[config.mk]
export PLATFORM = asap7
export DESIGN_NAME = conv2d_gather_reader_flat
export DESIGN_NICKNAME = d
export VERILOG_FILES = /design/src/rtl/conv2d_gather_reader_if.sv /design/src/rtl/conv2d_gather_reader.sv /design/src/flat_wrapper.sv
export SDC_FILE = /design/constraint.sdc
export NUM_CORES = 2
export LEC_CHECK = 0
export ABC_AREA = 1
export CORE_UTILIZATION = 25
export CORNER = TC
export DETAILED_ROUTE_END_ITERATION = 6
export DONT_BUFFER_PORTS = 1
export GPL_TIMING_DRIVEN = 0
export PLACE_DENSITY = 0.42
export SYNTH_ARGS = -nofsm -noshare
export SYNTH_HDL_FRONTEND = slang
export SYNTH_SLANG_ARGS = --single-unit
[constraint.sdc]
# times in ps, capacitances in fF
create_clock -name clk -period 1124 [get_ports clk]
set_input_delay 56.2 -clock clk [delete_from_list [all_inputs] [get_ports clk]]
set_output_delay 56.2 -clock clk [all_outputs]
set_load 2 [all_outputs]
[src/rtl/conv2d_gather_reader_if.sv]
`default_nettype none
// ============================================================================
//  Module      : conv2d_gather_reader_if
//  Description : Control, read-request and output-stream signals of the
//                2-D convolution gather reader, bundled with master (reader)
//                and slave (memory / consumer side) modports.
//  Revision    : 1.0 - initial release
// ============================================================================
interface conv2d_gather_reader_if #(
    parameter int AW = 16
);
    logic                 start;
    logic                 rd_req;
    logic                 rd_ack;
    logic [AW-1:0]        rd_addr_in;
    logic [AW-1:0]        rd_addr_w;
    logic                 valid_in;
    logic signed [15:0]   input_data;
    logic signed [15:0]   weight_data;
    logic                 valid_out;
    logic                 ready_out;
    logic signed [31:0]   output_data;
    logic                 busy;
    logic                 done;

    // Reader side: issues reads, produces the output stream.
    modport master (
        input  start,
        output rd_req,
        input  rd_ack,
        output rd_addr_in,
        output rd_addr_w,
        input  valid_in,
        input  input_data,
        input  weight_data,
        output valid_out,
        input  ready_out,
        output output_data,
        output busy,
        output done
    );

    // Environment side: memory responder and output consumer.
    modport slave (
        output start,
        input  rd_req,
        output rd_ack,
        input  rd_addr_in,
        input  rd_addr_w,
        output valid_in,
        output input_data,
        output weight_data,
        input  valid_out,
        output ready_out,
        input  output_data,
        input  busy,
        input  done
    );
endinterface : conv2d_gather_reader_if
`default_nettype wire

[src/rtl/conv2d_gather_reader.sv]
`default_nettype none
// ============================================================================
//  Module      : conv2d_gather_reader
//  Description : Sequential grouped/dilated/strided/padded 2-D convolution.
//                Walks outputs in (oc, oh, ow) order and, per output, taps in
//                (ci_local, kh, kw) order. Each in-bounds tap fetches one
//                input sample and one weight through a single-outstanding
//                request/response port and accumulates the product into a
//                40-bit signed accumulator. Out-of-bounds (pad) taps cost one
//                cycle and issue no read.
//  Options     : CONV2D_GATHER_SAT_EN - when defined, output_data saturates
//                the accumulator to 32-bit signed; otherwise it wraps.
//  Revision    : 1.0 - initial release
// ============================================================================
module conv2d_gather_reader #(
    parameter int IN_H   = 3,
    parameter int IN_W   = 3,
    parameter int C_IN   = 2,
    parameter int C_OUT  = 2,
    parameter int GROUPS = 2,
    parameter int KH     = 2,
    parameter int KW     = 2,
    parameter int SH     = 1,
    parameter int SW     = 1,
    parameter int PH     = 0,
    parameter int PW     = 0,
    parameter int DH     = 1,
    parameter int DW     = 1,
    parameter int AW     = 16
) (
    input  logic                   clk,
    input  logic                   rst,
    conv2d_gather_reader_if.master bus
);

    localparam int c_CPG = C_IN / GROUPS;
    localparam int c_OPG = C_OUT / GROUPS;
    localparam int c_OH  = (IN_H + 2 * PH - DH * (KH - 1) - 1) / SH + 1;
    localparam int c_OW  = (IN_W + 2 * PW - DW * (KW - 1) - 1) / SW + 1;

    localparam logic signed [39:0] c_SAT_MAX = 40'sd2147483647;
    localparam logic signed [39:0] c_SAT_MIN = -40'sd2147483648;

    // Channels must split evenly across groups; anything else is rejected.
    generate
        if (((C_IN % GROUPS) != 0) || ((C_OUT % GROUPS) != 0)) begin : g_bad_groups
            $error("conv2d_gather_reader: C_IN and C_OUT must be multiples of GROUPS");
        end
    endgenerate

    typedef enum logic [2:0] {
        S_IDLE = 3'd0,
        S_TAP  = 3'd1,
        S_REQ  = 3'd2,
        S_WAIT = 3'd3,
        S_EMIT = 3'd4,
        S_DONE = 3'd5
    } state_t;

    state_t              state_q, state_d;

    // Output position and tap position counters.
    int                  oc_q,  oc_d;
    int                  oh_q,  oh_d;
    int                  ow_q,  ow_d;
    int                  cil_q, cil_d;
    int                  kh_q,  kh_d;
    int                  kw_q,  kw_d;

    logic signed [39:0]  acc_q, acc_d;
    logic [AW-1:0]       addr_in_q, addr_in_d;
    logic [AW-1:0]       addr_w_q,  addr_w_d;

    // Tap geometry for the current counters.
    int                  w_grp;
    int                  w_ci;
    int                  w_ih;
    int                  w_iw;
    int                  w_addr_in;
    int                  w_addr_w;
    logic                w_pad;
    logic                w_last_tap;
    logic                w_last_out;

    // Successor positions.
    int                  w_kw_nxt, w_kh_nxt, w_cil_nxt;
    int                  w_ow_nxt, w_oh_nxt, w_oc_nxt;

    logic signed [31:0]  w_prod;
    logic signed [39:0]  w_prod_ext;
    logic signed [31:0]  w_out_data;

    logic                w_rd_req;
    logic                w_valid_out;
    logic                w_done;

    // Signed tap coordinates and the addresses they map to.
    always_comb begin
        w_grp      = oc_q / c_OPG;
        w_ci       = w_grp * c_CPG + cil_q;
        w_ih       = oh_q * SH - PH + kh_q * DH;
        w_iw       = ow_q * SW - PW + kw_q * DW;
        w_pad      = (w_ih < 0) || (w_ih > IN_H - 1) || (w_iw < 0) || (w_iw > IN_W - 1);
        w_addr_in  = (w_ci * IN_H + w_ih) * IN_W + w_iw;
        w_addr_w   = ((oc_q * c_CPG + cil_q) * KH + kh_q) * KW + kw_q;
        w_last_tap = (cil_q == c_CPG - 1) && (kh_q == KH - 1) && (kw_q == KW - 1);
        w_last_out = (oc_q == C_OUT - 1) && (oh_q == c_OH - 1) && (ow_q == c_OW - 1);
    end

    // Next tap in (ci_local, kh, kw) order, wrapping to the first tap.
    always_comb begin
        w_kw_nxt  = kw_q + 1;
        w_kh_nxt  = kh_q;
        w_cil_nxt = cil_q;
        if (kw_q == KW - 1) begin
            w_kw_nxt = 0;
            w_kh_nxt = kh_q + 1;
            if (kh_q == KH - 1) begin
                w_kh_nxt  = 0;
                w_cil_nxt = (cil_q == c_CPG - 1) ? 0 : cil_q + 1;
            end
        end
    end

    // Next output position in (oc, oh, ow) order.
    always_comb begin
        w_ow_nxt = ow_q + 1;
        w_oh_nxt = oh_q;
        w_oc_nxt = oc_q;
        if (ow_q == c_OW - 1) begin
            w_ow_nxt = 0;
            w_oh_nxt = oh_q + 1;
            if (oh_q == c_OH - 1) begin
                w_oh_nxt = 0;
                w_oc_nxt = (oc_q == C_OUT - 1) ? 0 : oc_q + 1;
            end
        end
    end

    // Full-precision signed product, sign-extended to accumulator width.
    always_comb begin
        w_prod     = 32'(bus.input_data) * 32'(bus.weight_data);
        w_prod_ext = {{8{w_prod[31]}}, w_prod};
    end

    // Accumulator to 32-bit output: saturate or wrap depending on build.
    always_comb begin
`ifdef CONV2D_GATHER_SAT_EN
        if (acc_q > c_SAT_MAX) begin
            w_out_data = 32'sh7FFFFFFF;
        end else if (acc_q < c_SAT_MIN) begin
            w_out_data = 32'sh80000000;
        end else begin
            w_out_data = acc_q[31:0];
        end
`else
        w_out_data = acc_q[31:0];
`endif
    end

    // Next-state, counter, accumulator and handshake decode.
    always_comb begin
        state_d     = state_q;
        oc_d        = oc_q;
        oh_d        = oh_q;
        ow_d        = ow_q;
        cil_d       = cil_q;
        kh_d        = kh_q;
        kw_d        = kw_q;
        acc_d       = acc_q;
        addr_in_d   = addr_in_q;
        addr_w_d    = addr_w_q;
        w_rd_req    = 1'b0;
        w_valid_out = 1'b0;
        w_done      = 1'b0;

        case (state_q)
            S_IDLE: begin
                if (bus.start) begin
                    oc_d    = 0;
                    oh_d    = 0;
                    ow_d    = 0;
                    cil_d   = 0;
                    kh_d    = 0;
                    kw_d    = 0;
                    acc_d   = '0;
                    state_d = S_TAP;
                end
            end

            S_TAP: begin
                if (w_pad) begin
                    // Pad tap contributes zero and just moves on.
                    cil_d   = w_cil_nxt;
                    kh_d    = w_kh_nxt;
                    kw_d    = w_kw_nxt;
                    state_d = w_last_tap ? S_EMIT : S_TAP;
                end else begin
                    // Latch addresses so they stay stable for the whole request.
                    addr_in_d = AW'(w_addr_in);
                    addr_w_d  = AW'(w_addr_w);
                    state_d   = S_REQ;
                end
            end

            S_REQ: begin
                w_rd_req = 1'b1;
                if (bus.rd_ack) begin
                    state_d = S_WAIT;
                end
            end

            S_WAIT: begin
                if (bus.valid_in) begin
                    acc_d   = acc_q + w_prod_ext;
                    cil_d   = w_cil_nxt;
                    kh_d    = w_kh_nxt;
                    kw_d    = w_kw_nxt;
                    state_d = w_last_tap ? S_EMIT : S_TAP;
                end
            end

            S_EMIT: begin
                w_valid_out = 1'b1;
                if (bus.ready_out) begin
                    if (w_last_out) begin
                        state_d = S_DONE;
                    end else begin
                        oc_d    = w_oc_nxt;
                        oh_d    = w_oh_nxt;
                        ow_d    = w_ow_nxt;
                        acc_d   = '0;
                        state_d = S_TAP;
                    end
                end
            end

            S_DONE: begin
                w_done  = 1'b1;
                state_d = S_IDLE;
            end

            default: begin
                state_d = S_IDLE;
            end
        endcase
    end

    // State, counters, accumulator and latched addresses.
    always_ff @(posedge clk) begin
        if (rst) begin
            state_q   <= S_IDLE;
            oc_q      <= 0;
            oh_q      <= 0;
            ow_q      <= 0;
            cil_q     <= 0;
            kh_q      <= 0;
            kw_q      <= 0;
            acc_q     <= '0;
            addr_in_q <= '0;
            addr_w_q  <= '0;
        end else begin
            state_q   <= state_d;
            oc_q      <= oc_d;
            oh_q      <= oh_d;
            ow_q      <= ow_d;
            cil_q     <= cil_d;
            kh_q      <= kh_d;
            kw_q      <= kw_d;
            acc_q     <= acc_d;
            addr_in_q <= addr_in_d;
            addr_w_q  <= addr_w_d;
        end
    end

    assign bus.rd_req      = w_rd_req;
    assign bus.rd_addr_in  = addr_in_q;
    assign bus.rd_addr_w   = addr_w_q;
    assign bus.valid_out   = w_valid_out;
    assign bus.output_data = w_out_data;
    assign bus.busy        = (state_q != S_IDLE);
    assign bus.done        = w_done;

endmodule : conv2d_gather_reader
`default_nettype wire

[src/flat_wrapper.sv]
// flat-port wrapper written by rule: the top's interface ports become plain ports
module conv2d_gather_reader_flat 
#(
    parameter int IN_H   = 3,
    parameter int IN_W   = 3,
    parameter int C_IN   = 2,
    parameter int C_OUT  = 2,
    parameter int GROUPS = 2,
    parameter int KH     = 2,
    parameter int KW     = 2,
    parameter int SH     = 1,
    parameter int SW     = 1,
    parameter int PH     = 0,
    parameter int PW     = 0,
    parameter int DH     = 1,
    parameter int DW     = 1,
    parameter int AW     = 16
)
  (clk, rst, bus_start, bus_rd_req, bus_rd_ack, bus_rd_addr_in, bus_rd_addr_w, bus_valid_in, bus_input_data, bus_weight_data, bus_valid_out, bus_ready_out, bus_output_data, bus_busy, bus_done);
  conv2d_gather_reader_if #(.AW(AW)) bus_i ();
  input  logic clk;
  input  logic rst;
  input wire logic [$bits(bus_i.start)-1:0] bus_start;
  output wire logic [$bits(bus_i.rd_req)-1:0] bus_rd_req;
  input wire logic [$bits(bus_i.rd_ack)-1:0] bus_rd_ack;
  output wire logic [$bits(bus_i.rd_addr_in)-1:0] bus_rd_addr_in;
  output wire logic [$bits(bus_i.rd_addr_w)-1:0] bus_rd_addr_w;
  input wire logic [$bits(bus_i.valid_in)-1:0] bus_valid_in;
  input wire logic [$bits(bus_i.input_data)-1:0] bus_input_data;
  input wire logic [$bits(bus_i.weight_data)-1:0] bus_weight_data;
  output wire logic [$bits(bus_i.valid_out)-1:0] bus_valid_out;
  input wire logic [$bits(bus_i.ready_out)-1:0] bus_ready_out;
  output wire logic [$bits(bus_i.output_data)-1:0] bus_output_data;
  output wire logic [$bits(bus_i.busy)-1:0] bus_busy;
  output wire logic [$bits(bus_i.done)-1:0] bus_done;
  assign bus_i.start = bus_start;
  assign bus_rd_req = bus_i.rd_req;
  assign bus_i.rd_ack = bus_rd_ack;
  assign bus_rd_addr_in = bus_i.rd_addr_in;
  assign bus_rd_addr_w = bus_i.rd_addr_w;
  assign bus_i.valid_in = bus_valid_in;
  assign bus_i.input_data = bus_input_data;
  assign bus_i.weight_data = bus_weight_data;
  assign bus_valid_out = bus_i.valid_out;
  assign bus_i.ready_out = bus_ready_out;
  assign bus_output_data = bus_i.output_data;
  assign bus_busy = bus_i.busy;
  assign bus_done = bus_i.done;
  conv2d_gather_reader #(.IN_H(IN_H), .IN_W(IN_W), .C_IN(C_IN), .C_OUT(C_OUT), .GROUPS(GROUPS), .KH(KH), .KW(KW), .SH(SH), .SW(SW), .PH(PH), .PW(PW), .DH(DH), .DW(DW), .AW(AW)) u_core (.clk(clk), .rst(rst), .bus(bus_i));
endmodule
## After elaboration in Yosys (flattened, before gate mapping)

Index checks and enable logic that the tools add are counted.

- Logic and storage cells: 117
- Input bits: 38
- Register bits after elaboration: 267
- Output and inout port bits: 68

- Bitwise logic cells: 1
- Equal/unequal tests: 18
- Reduce and logical (&&, ||, !) cells: 20
- Magnitude comparators: 4
- Multiply operators: 3
- Mux-type cells: 47
- Add/sub/neg operators: 14

Operator list:

| cell | count |
|---|---|
| two-way mux 32 bit | 25 |
| case mux 32 bit (3 select lines) | 3 |
| adder 32 x 2 -> 32 bit (second input constant) | 6 |
| case mux 32 bit (2 select lines) | 3 |
| == test 32 x 2 -> 1 bit (second input constant) | 5 |
| two-way mux 40 bit | 4 |
| adder 32 bit | 4 |
| case mux 40 bit (3 select lines) | 1 |
| greater-than comparator 32 x 3 -> 1 bit (second input constant) | 2 |
| less-than comparator 32 x 1 -> 1 bit (second input constant) | 2 |
| adder 40 x 32 -> 40 bit | 1 |
| adder 16 bit | 2 |
| zero test 32 bit | 1 |
| multiplier 16 x 16 -> 32 bit | 1 |
| multiplier 32 x 3 -> 16 bit (second input constant) | 1 |
| multiplier 32 x 3 -> 32 bit (second input constant) | 1 |
| two-way mux 3 bit | 7 |
| adder 15 bit | 1 |
| case mux 3 bit (5 select lines) | 1 |
| AND reduction 4 bit | 3 |
| != test 2 bit (second input constant) | 5 |
| AND reduction 5 bit | 2 |
| nonzero test 3 bit | 3 |
| == test 3 x 2 -> 1 bit (second input constant) | 2 |
| 11 further kinds | 21 |

## Logic depth before layout (Yosys ltp)

- Depth in word-level cells: 7
- Depth in mapped cells: 31
- Mapped depth without buffers: 29

## Least setup slack after synthesis

OpenSTA, ideal clock, no wires.

- Path type: reg2reg
- Start point: register u_core.cil_q[1] (netlist bit)
- End point: register u_core.addr_in_q[15] (netlist: u_core.bus.rd_addr_in[15])
- Stages on the path, launching flop included: 30
- Path slack: 199.9 ps
- Path buffers: 2
- Arrival: 903.1 ps
- Data required time: 1103.0 ps
- Library setup time: 21.0 ps
- Period minus slack after synthesis: 924.1 ps
- Cells stage by stage: DFFHQNx1 > BUFx6f > INVx1 > FAx1 > INVx1 > NAND2x1 > AO21x1 > BUFx2 > AND2x2 > NAND2x1 > FAx1 > FAx1 > INVx1 > XOR2x2 > XOR2x2 > FAx1 > INVx1 > FAx1 > INVx1 > FAx1 > INVx1 > FAx1 > OAI21x1 > OAI21x1 > NOR2x1 > OAI21x1 > OAI21x1 > AOI21x1 > XOR2x1 > AOI21x1

- Word-level cells in the longest chain between the ends: 5

Ends and longest elaborated chain:

| what | line | text |
|---|---|---|
| start, declared | conv2d_gather_reader.sv:66 | `int cil_q, cil_d;` |
| start signal, assigned | conv2d_gather_reader.sv:267 | `cil_q <= cil_d;` |
| adder 32 bit | n/a |  |
| multiplier 32 x 3 -> 32 bit | conv2d_gather_reader.sv:104 | `w_addr_in = (w_ci * IN_H + w_ih) * IN_W + w_iw;` |
| adder 32 bit | conv2d_gather_reader.sv:104 |  |
| multiplier 32 x 3 -> 16 bit | conv2d_gather_reader.sv:104 |  |
| adder 16 bit | conv2d_gather_reader.sv:104 |  |
| end signal, assigned | conv2d_gather_reader.sv:271 | `addr_in_q <= addr_in_d;` |
| end, declared | conv2d_gather_reader.sv:71 | `logic [AW-1:0] addr_in_q, addr_in_d;` |

Every way passes these cells.
A chain may end at the register's enable or synchronous reset.

## Final worst setup path

- Start point: register u_core.kh_q[1] (netlist bit)
- End point: register u_core.addr_in_q[15] (netlist: u_core.bus.rd_addr_in[15])

- Word-level cells in the longest chain between the ends: 7
- Elaborated cells on any way between the ends: 11
- Those cells by class: 3 x add/sub; 1 x mul; 2 x order compare; 1 x bitwise; 4 x reduce/logical

Ends and longest elaborated chain:

| what | line | text |
|---|---|---|
| start, declared | conv2d_gather_reader.sv:67 | `int kh_q, kh_d;` |
| start signal, assigned | conv2d_gather_reader.sv:268 | `kh_q <= kh_d;` |
| adder 32 bit * | conv2d_gather_reader.sv:101 | `w_ih = oh_q * SH - PH + kh_q * DH;` |
| parallel branches: the longest is 6 deep, another holds adder 32 bit | n/a |  |

Mark *: on every way between the ends.

==> impl_metrics.yaml <==
clock_tree:
  clock_latency_ps: 84
  cts-hold-fix-buffers: 0
  clk_root_buffer_cell: "BUFx16f"
  clockBufferDepth: 3
  clk_pin_slew_worst_paths_ps: 17
  cts_buffers: 19
  cts_num_sinks: 259
  cts_tree: "done"
  htreeDepth: 1
setup_path:
  path_delay_family: "adder cells"
  crit_path_end_kind: "register"
  crit_fanout: 5
  reg2regPathDepth: 25
  cp.required_ps: 1197
  path_buf_inv: 5
  setup.worst_path.class: "register to register"
  cp-start-kind: "register"
  cp_common_cell: "FAx1"
  slowest_delay_ps: 131
  path_depth: 25
  critPathArrivalTime_ps: 1119
  critical-path-slowest-cell: "FAx1"
logic_synthesis:
  synth.area.top_cells: "DFFHQNx1 (14%), FAx1 (12%), XOR2x2 (10%), NOR2x1 (8.3%), INVx1 (8.1%)"
  netlist_instances: 4842
  netlist.top_cell.by_area: "DFFHQNx1"
  synth_cell_types: 40
  synth_top_area_frac: 0.144
  avgSynthCellArea_um2: 0.109
  synth_nets: 5178
  async_reset_ff_frac: 0
  ys_seq_area_frac: 0.144
  ys_seq_elements: 259
  netlist_area_um2: 526
  yosysWarnings: 1
  ys_dominant_reg_cell: "DFFHQNx1"
global_route:
  grt_max_degree: 21
  grt_overflow_total: 0
  grt_use_total: 0.0762
  grt_pass1_wl_um: 21500
  grt_pass1_vias: 35400
power:
  cellPowerDensity_nw_per_um2: 6150
  p_leak_nw: 508
  peakVddDrop_v: 0.00444
sta:
  tns_ps: 0
  fin_skew_ps: 10.3
  worst_pin_slew_ps: 184
  finalSetupViolCount: 0
  max_slew_margin: 0.425
  min_period_ps: 1046
  rsz0062_at_grt: "no"
  slew_viol_final: 0
  maxClockFrequency_mhz: 956
  hold_viol: 0
  fin_crit_sh: 0.930
drt:
  drtIter0Drc: 633
  drc_errors: 0
  first_pass_iters: 4
  via_per_inst: 7.16
  wl_m4_um: 738
  wirelength_um: 14700
  wl_per_cell_um: 2.76
  vias: 37900
  wl_m2_um: 6220
  wl_m3_um: 7450
  antenna_left: 0
worst_hold_path:
  min_path_type: "input pin to register"
  min_path_cells: 3
placed_design:
  postPlaceCellArea_um2: 538
  io_buffers: 0
  routabilityCongestion: 0.587
  dp_hpwl_um: 12600
floorplanning:
  dieArea_um2: 2290
  boundaryPins: 106
  die_height_um: 47.8
  start_util: 0.252
  rows: 169
  die_w_um: 47.8
  core_area_um2: 2090
layout:
  nets: 5201
  drive_gt1_frac: 0.240
  fin_area_um2: 549
  syn2layout_area_growth_pct: 4.45
  antenna_cells: 0
status:
  status: "completed"
flow_run:
  drv_cap: 0
final cells by class:
type,count,area [um2]
Fill cell,9920,1540
Multi-Input combinational cell,3441,395
Sequential cell,259,75.5
Inverter,975,42.7
Buffer,167,12.7
Tap cell,423,12.3
Clock buffer,27,9.94
Clock inverter,7,0.948
Timing Repair Buffer,2,0.175
routing by layer:
metal,vias up,share of wire,track usage
M7,-,0,0
M6,0,0.00041,0
M5,2,0.016,0.00770
M4,137,0.050,0.0118
M3,1221,0.51,0.164
M2,22100,0.42,0.183
M1,14500,-,-
worst reg2reg max path, stage delays in order, from the launching register on:
cell	delay [ps]
DFFHQNx1	77
INVx1	38
FAx1	55
INVx1	37
FAx1	124
XOR2x2	67
FAx1	131
XNOR2x2	61
XOR2x2	37
XOR2x2	30
AND2x2	24
FAx1	21
INVx1	17
FAx1	23
INVx1	17
FAx1	48
INVx1	26
FAx1	48
OAI21x1	20
OAI21x1	19
NOR2x1	19
OAI21x1	25
OAI21x1	19
AOI21x1	18
XOR2x1	28
AOI21x1	12
power breakdown:
part	total (mW)	switching [mW]	internal, mW
Sequential	0.321	0.0139	0.308
Combinational	2.73	1.61	1.12
Clock	0.324	0.122	0.202
path summary, 6_finish.rpt:
kind | startpoint | endpoint | slack (ps)
hold reg to reg | u_core.cil_q[28] | u_core.cil_q[28] | 62
setup reg to reg | u_core.kh_q[1] | u_core.bus.rd_addr_in[15] | 78
setup / recovery | u_core.kh_q[1] | u_core.bus.rd_addr_in[15] | 78
hold / removal | rst | u_core.oc_q[24] | 17
synthesized netlist by cell type, types with 15 or more instances:
cell / count
AND2x2: 405
OR4x1: 19
XNOR2x2: 49
AO21x1: 238
NAND3x1: 71
OA21x2: 112
AND4x1: 61
NOR2x1: 496
INVx1: 970
AND3x1: 197
BUFx2: 154
OAI21x1: 236
AND5x1: 36
DFFHQNx1: 259
MAJx2: 15
OR3x1: 65
NAND2x1: 405
OA211x2: 24
XOR2x2: 330
FAx1: 298
OR2x2: 19
AOI21x1: 274
NOR3x1: 24
layout by cell type (no fill, tap or decap), types with 5 or more instances in the layout:
master,netlist,layout
AO221x1,10,10
OR3x1,65,65
AOI211x1,12,12
AND2x2,405,405
OA211x2,24,24
OR2x2,19,19
NAND2x1,405,405
AO21x1,238,238
AND4x1,61,61
AOI21x1,274,274
OAI21x1,236,236
BUFx3,7,9
BUFx2,154,156
FAx1,298,298
BUFx24,0,19
NOR2x1,496,496
XOR2x2,330,330
OA21x2,112,112
XOR2x1,5,5
MAJx2,15,15
AO32x1,12,12
AOI221x1,5,5
XNOR2x2,49,49
AND5x1,36,36
DFFHQNx1,259,259
NOR3x1,24,24
NAND3x1,71,71
AND3x1,197,197
INVx1,970,970
AO22x1,5,5
OR4x1,19,19
kinds of logic (layout without fill, tap and decap cells):
kind of cell | Yosys count | count (layout) | synth area share
buf+inv | 1142 | 1178 | 0.105
compound gates | 935 | 935 | 0.194
simple gates | 1809 | 1809 | 0.320
xor+xnor | 384 | 384 | 0.117
flops | 259 | 259 | 0.144
fa+ha+maj | 313 | 313 | 0.119
stage by stage:
| stage | hold slack (ps) | utilization | cells | worst slack, ps | power [mW] |
|---|---|---|---|---|---|
| finish | 17.3 | 0.263 | 5301 | 78.2 | 3.37 |
| detailed placement | 60.8 | 0.257 | 5265 | 41.4 | 3.06 |
| floorplan | 55.9 | - | 4842 | 200 | 2.72 |
| global placement | 61.3 | 0.257 | 5265 | 45.8 | 3.07 |
| global route | 15.0 | 0.263 | 5301 | 21.7 | 3.53 |
| CTS | 12.8 | 0.263 | 5299 | 41.9 | 3.39 |
repair_timing:
item,in CTS,in global routing
endpoints found under the setup margin,0,2
resized for setup,0,0
setup buffers,0,2
hold endpoints to repair,0,0
flip-flops by register name, indices dropped and copies added (netlist names):
name / count
u_core.kw_q: 32
u_core.kh_q: 32
u_core.oc_q: 32
u_core.state_q: 3
u_core.oh_q: 32
u_core.bus.rd_addr_w: 16
u_core.cil_q: 32
u_core.ow_q: 32
u_core.acc_q: 32
u_core.bus.rd_addr_in: 16
No activity file was read; power rests on OpenSTA's default activity.
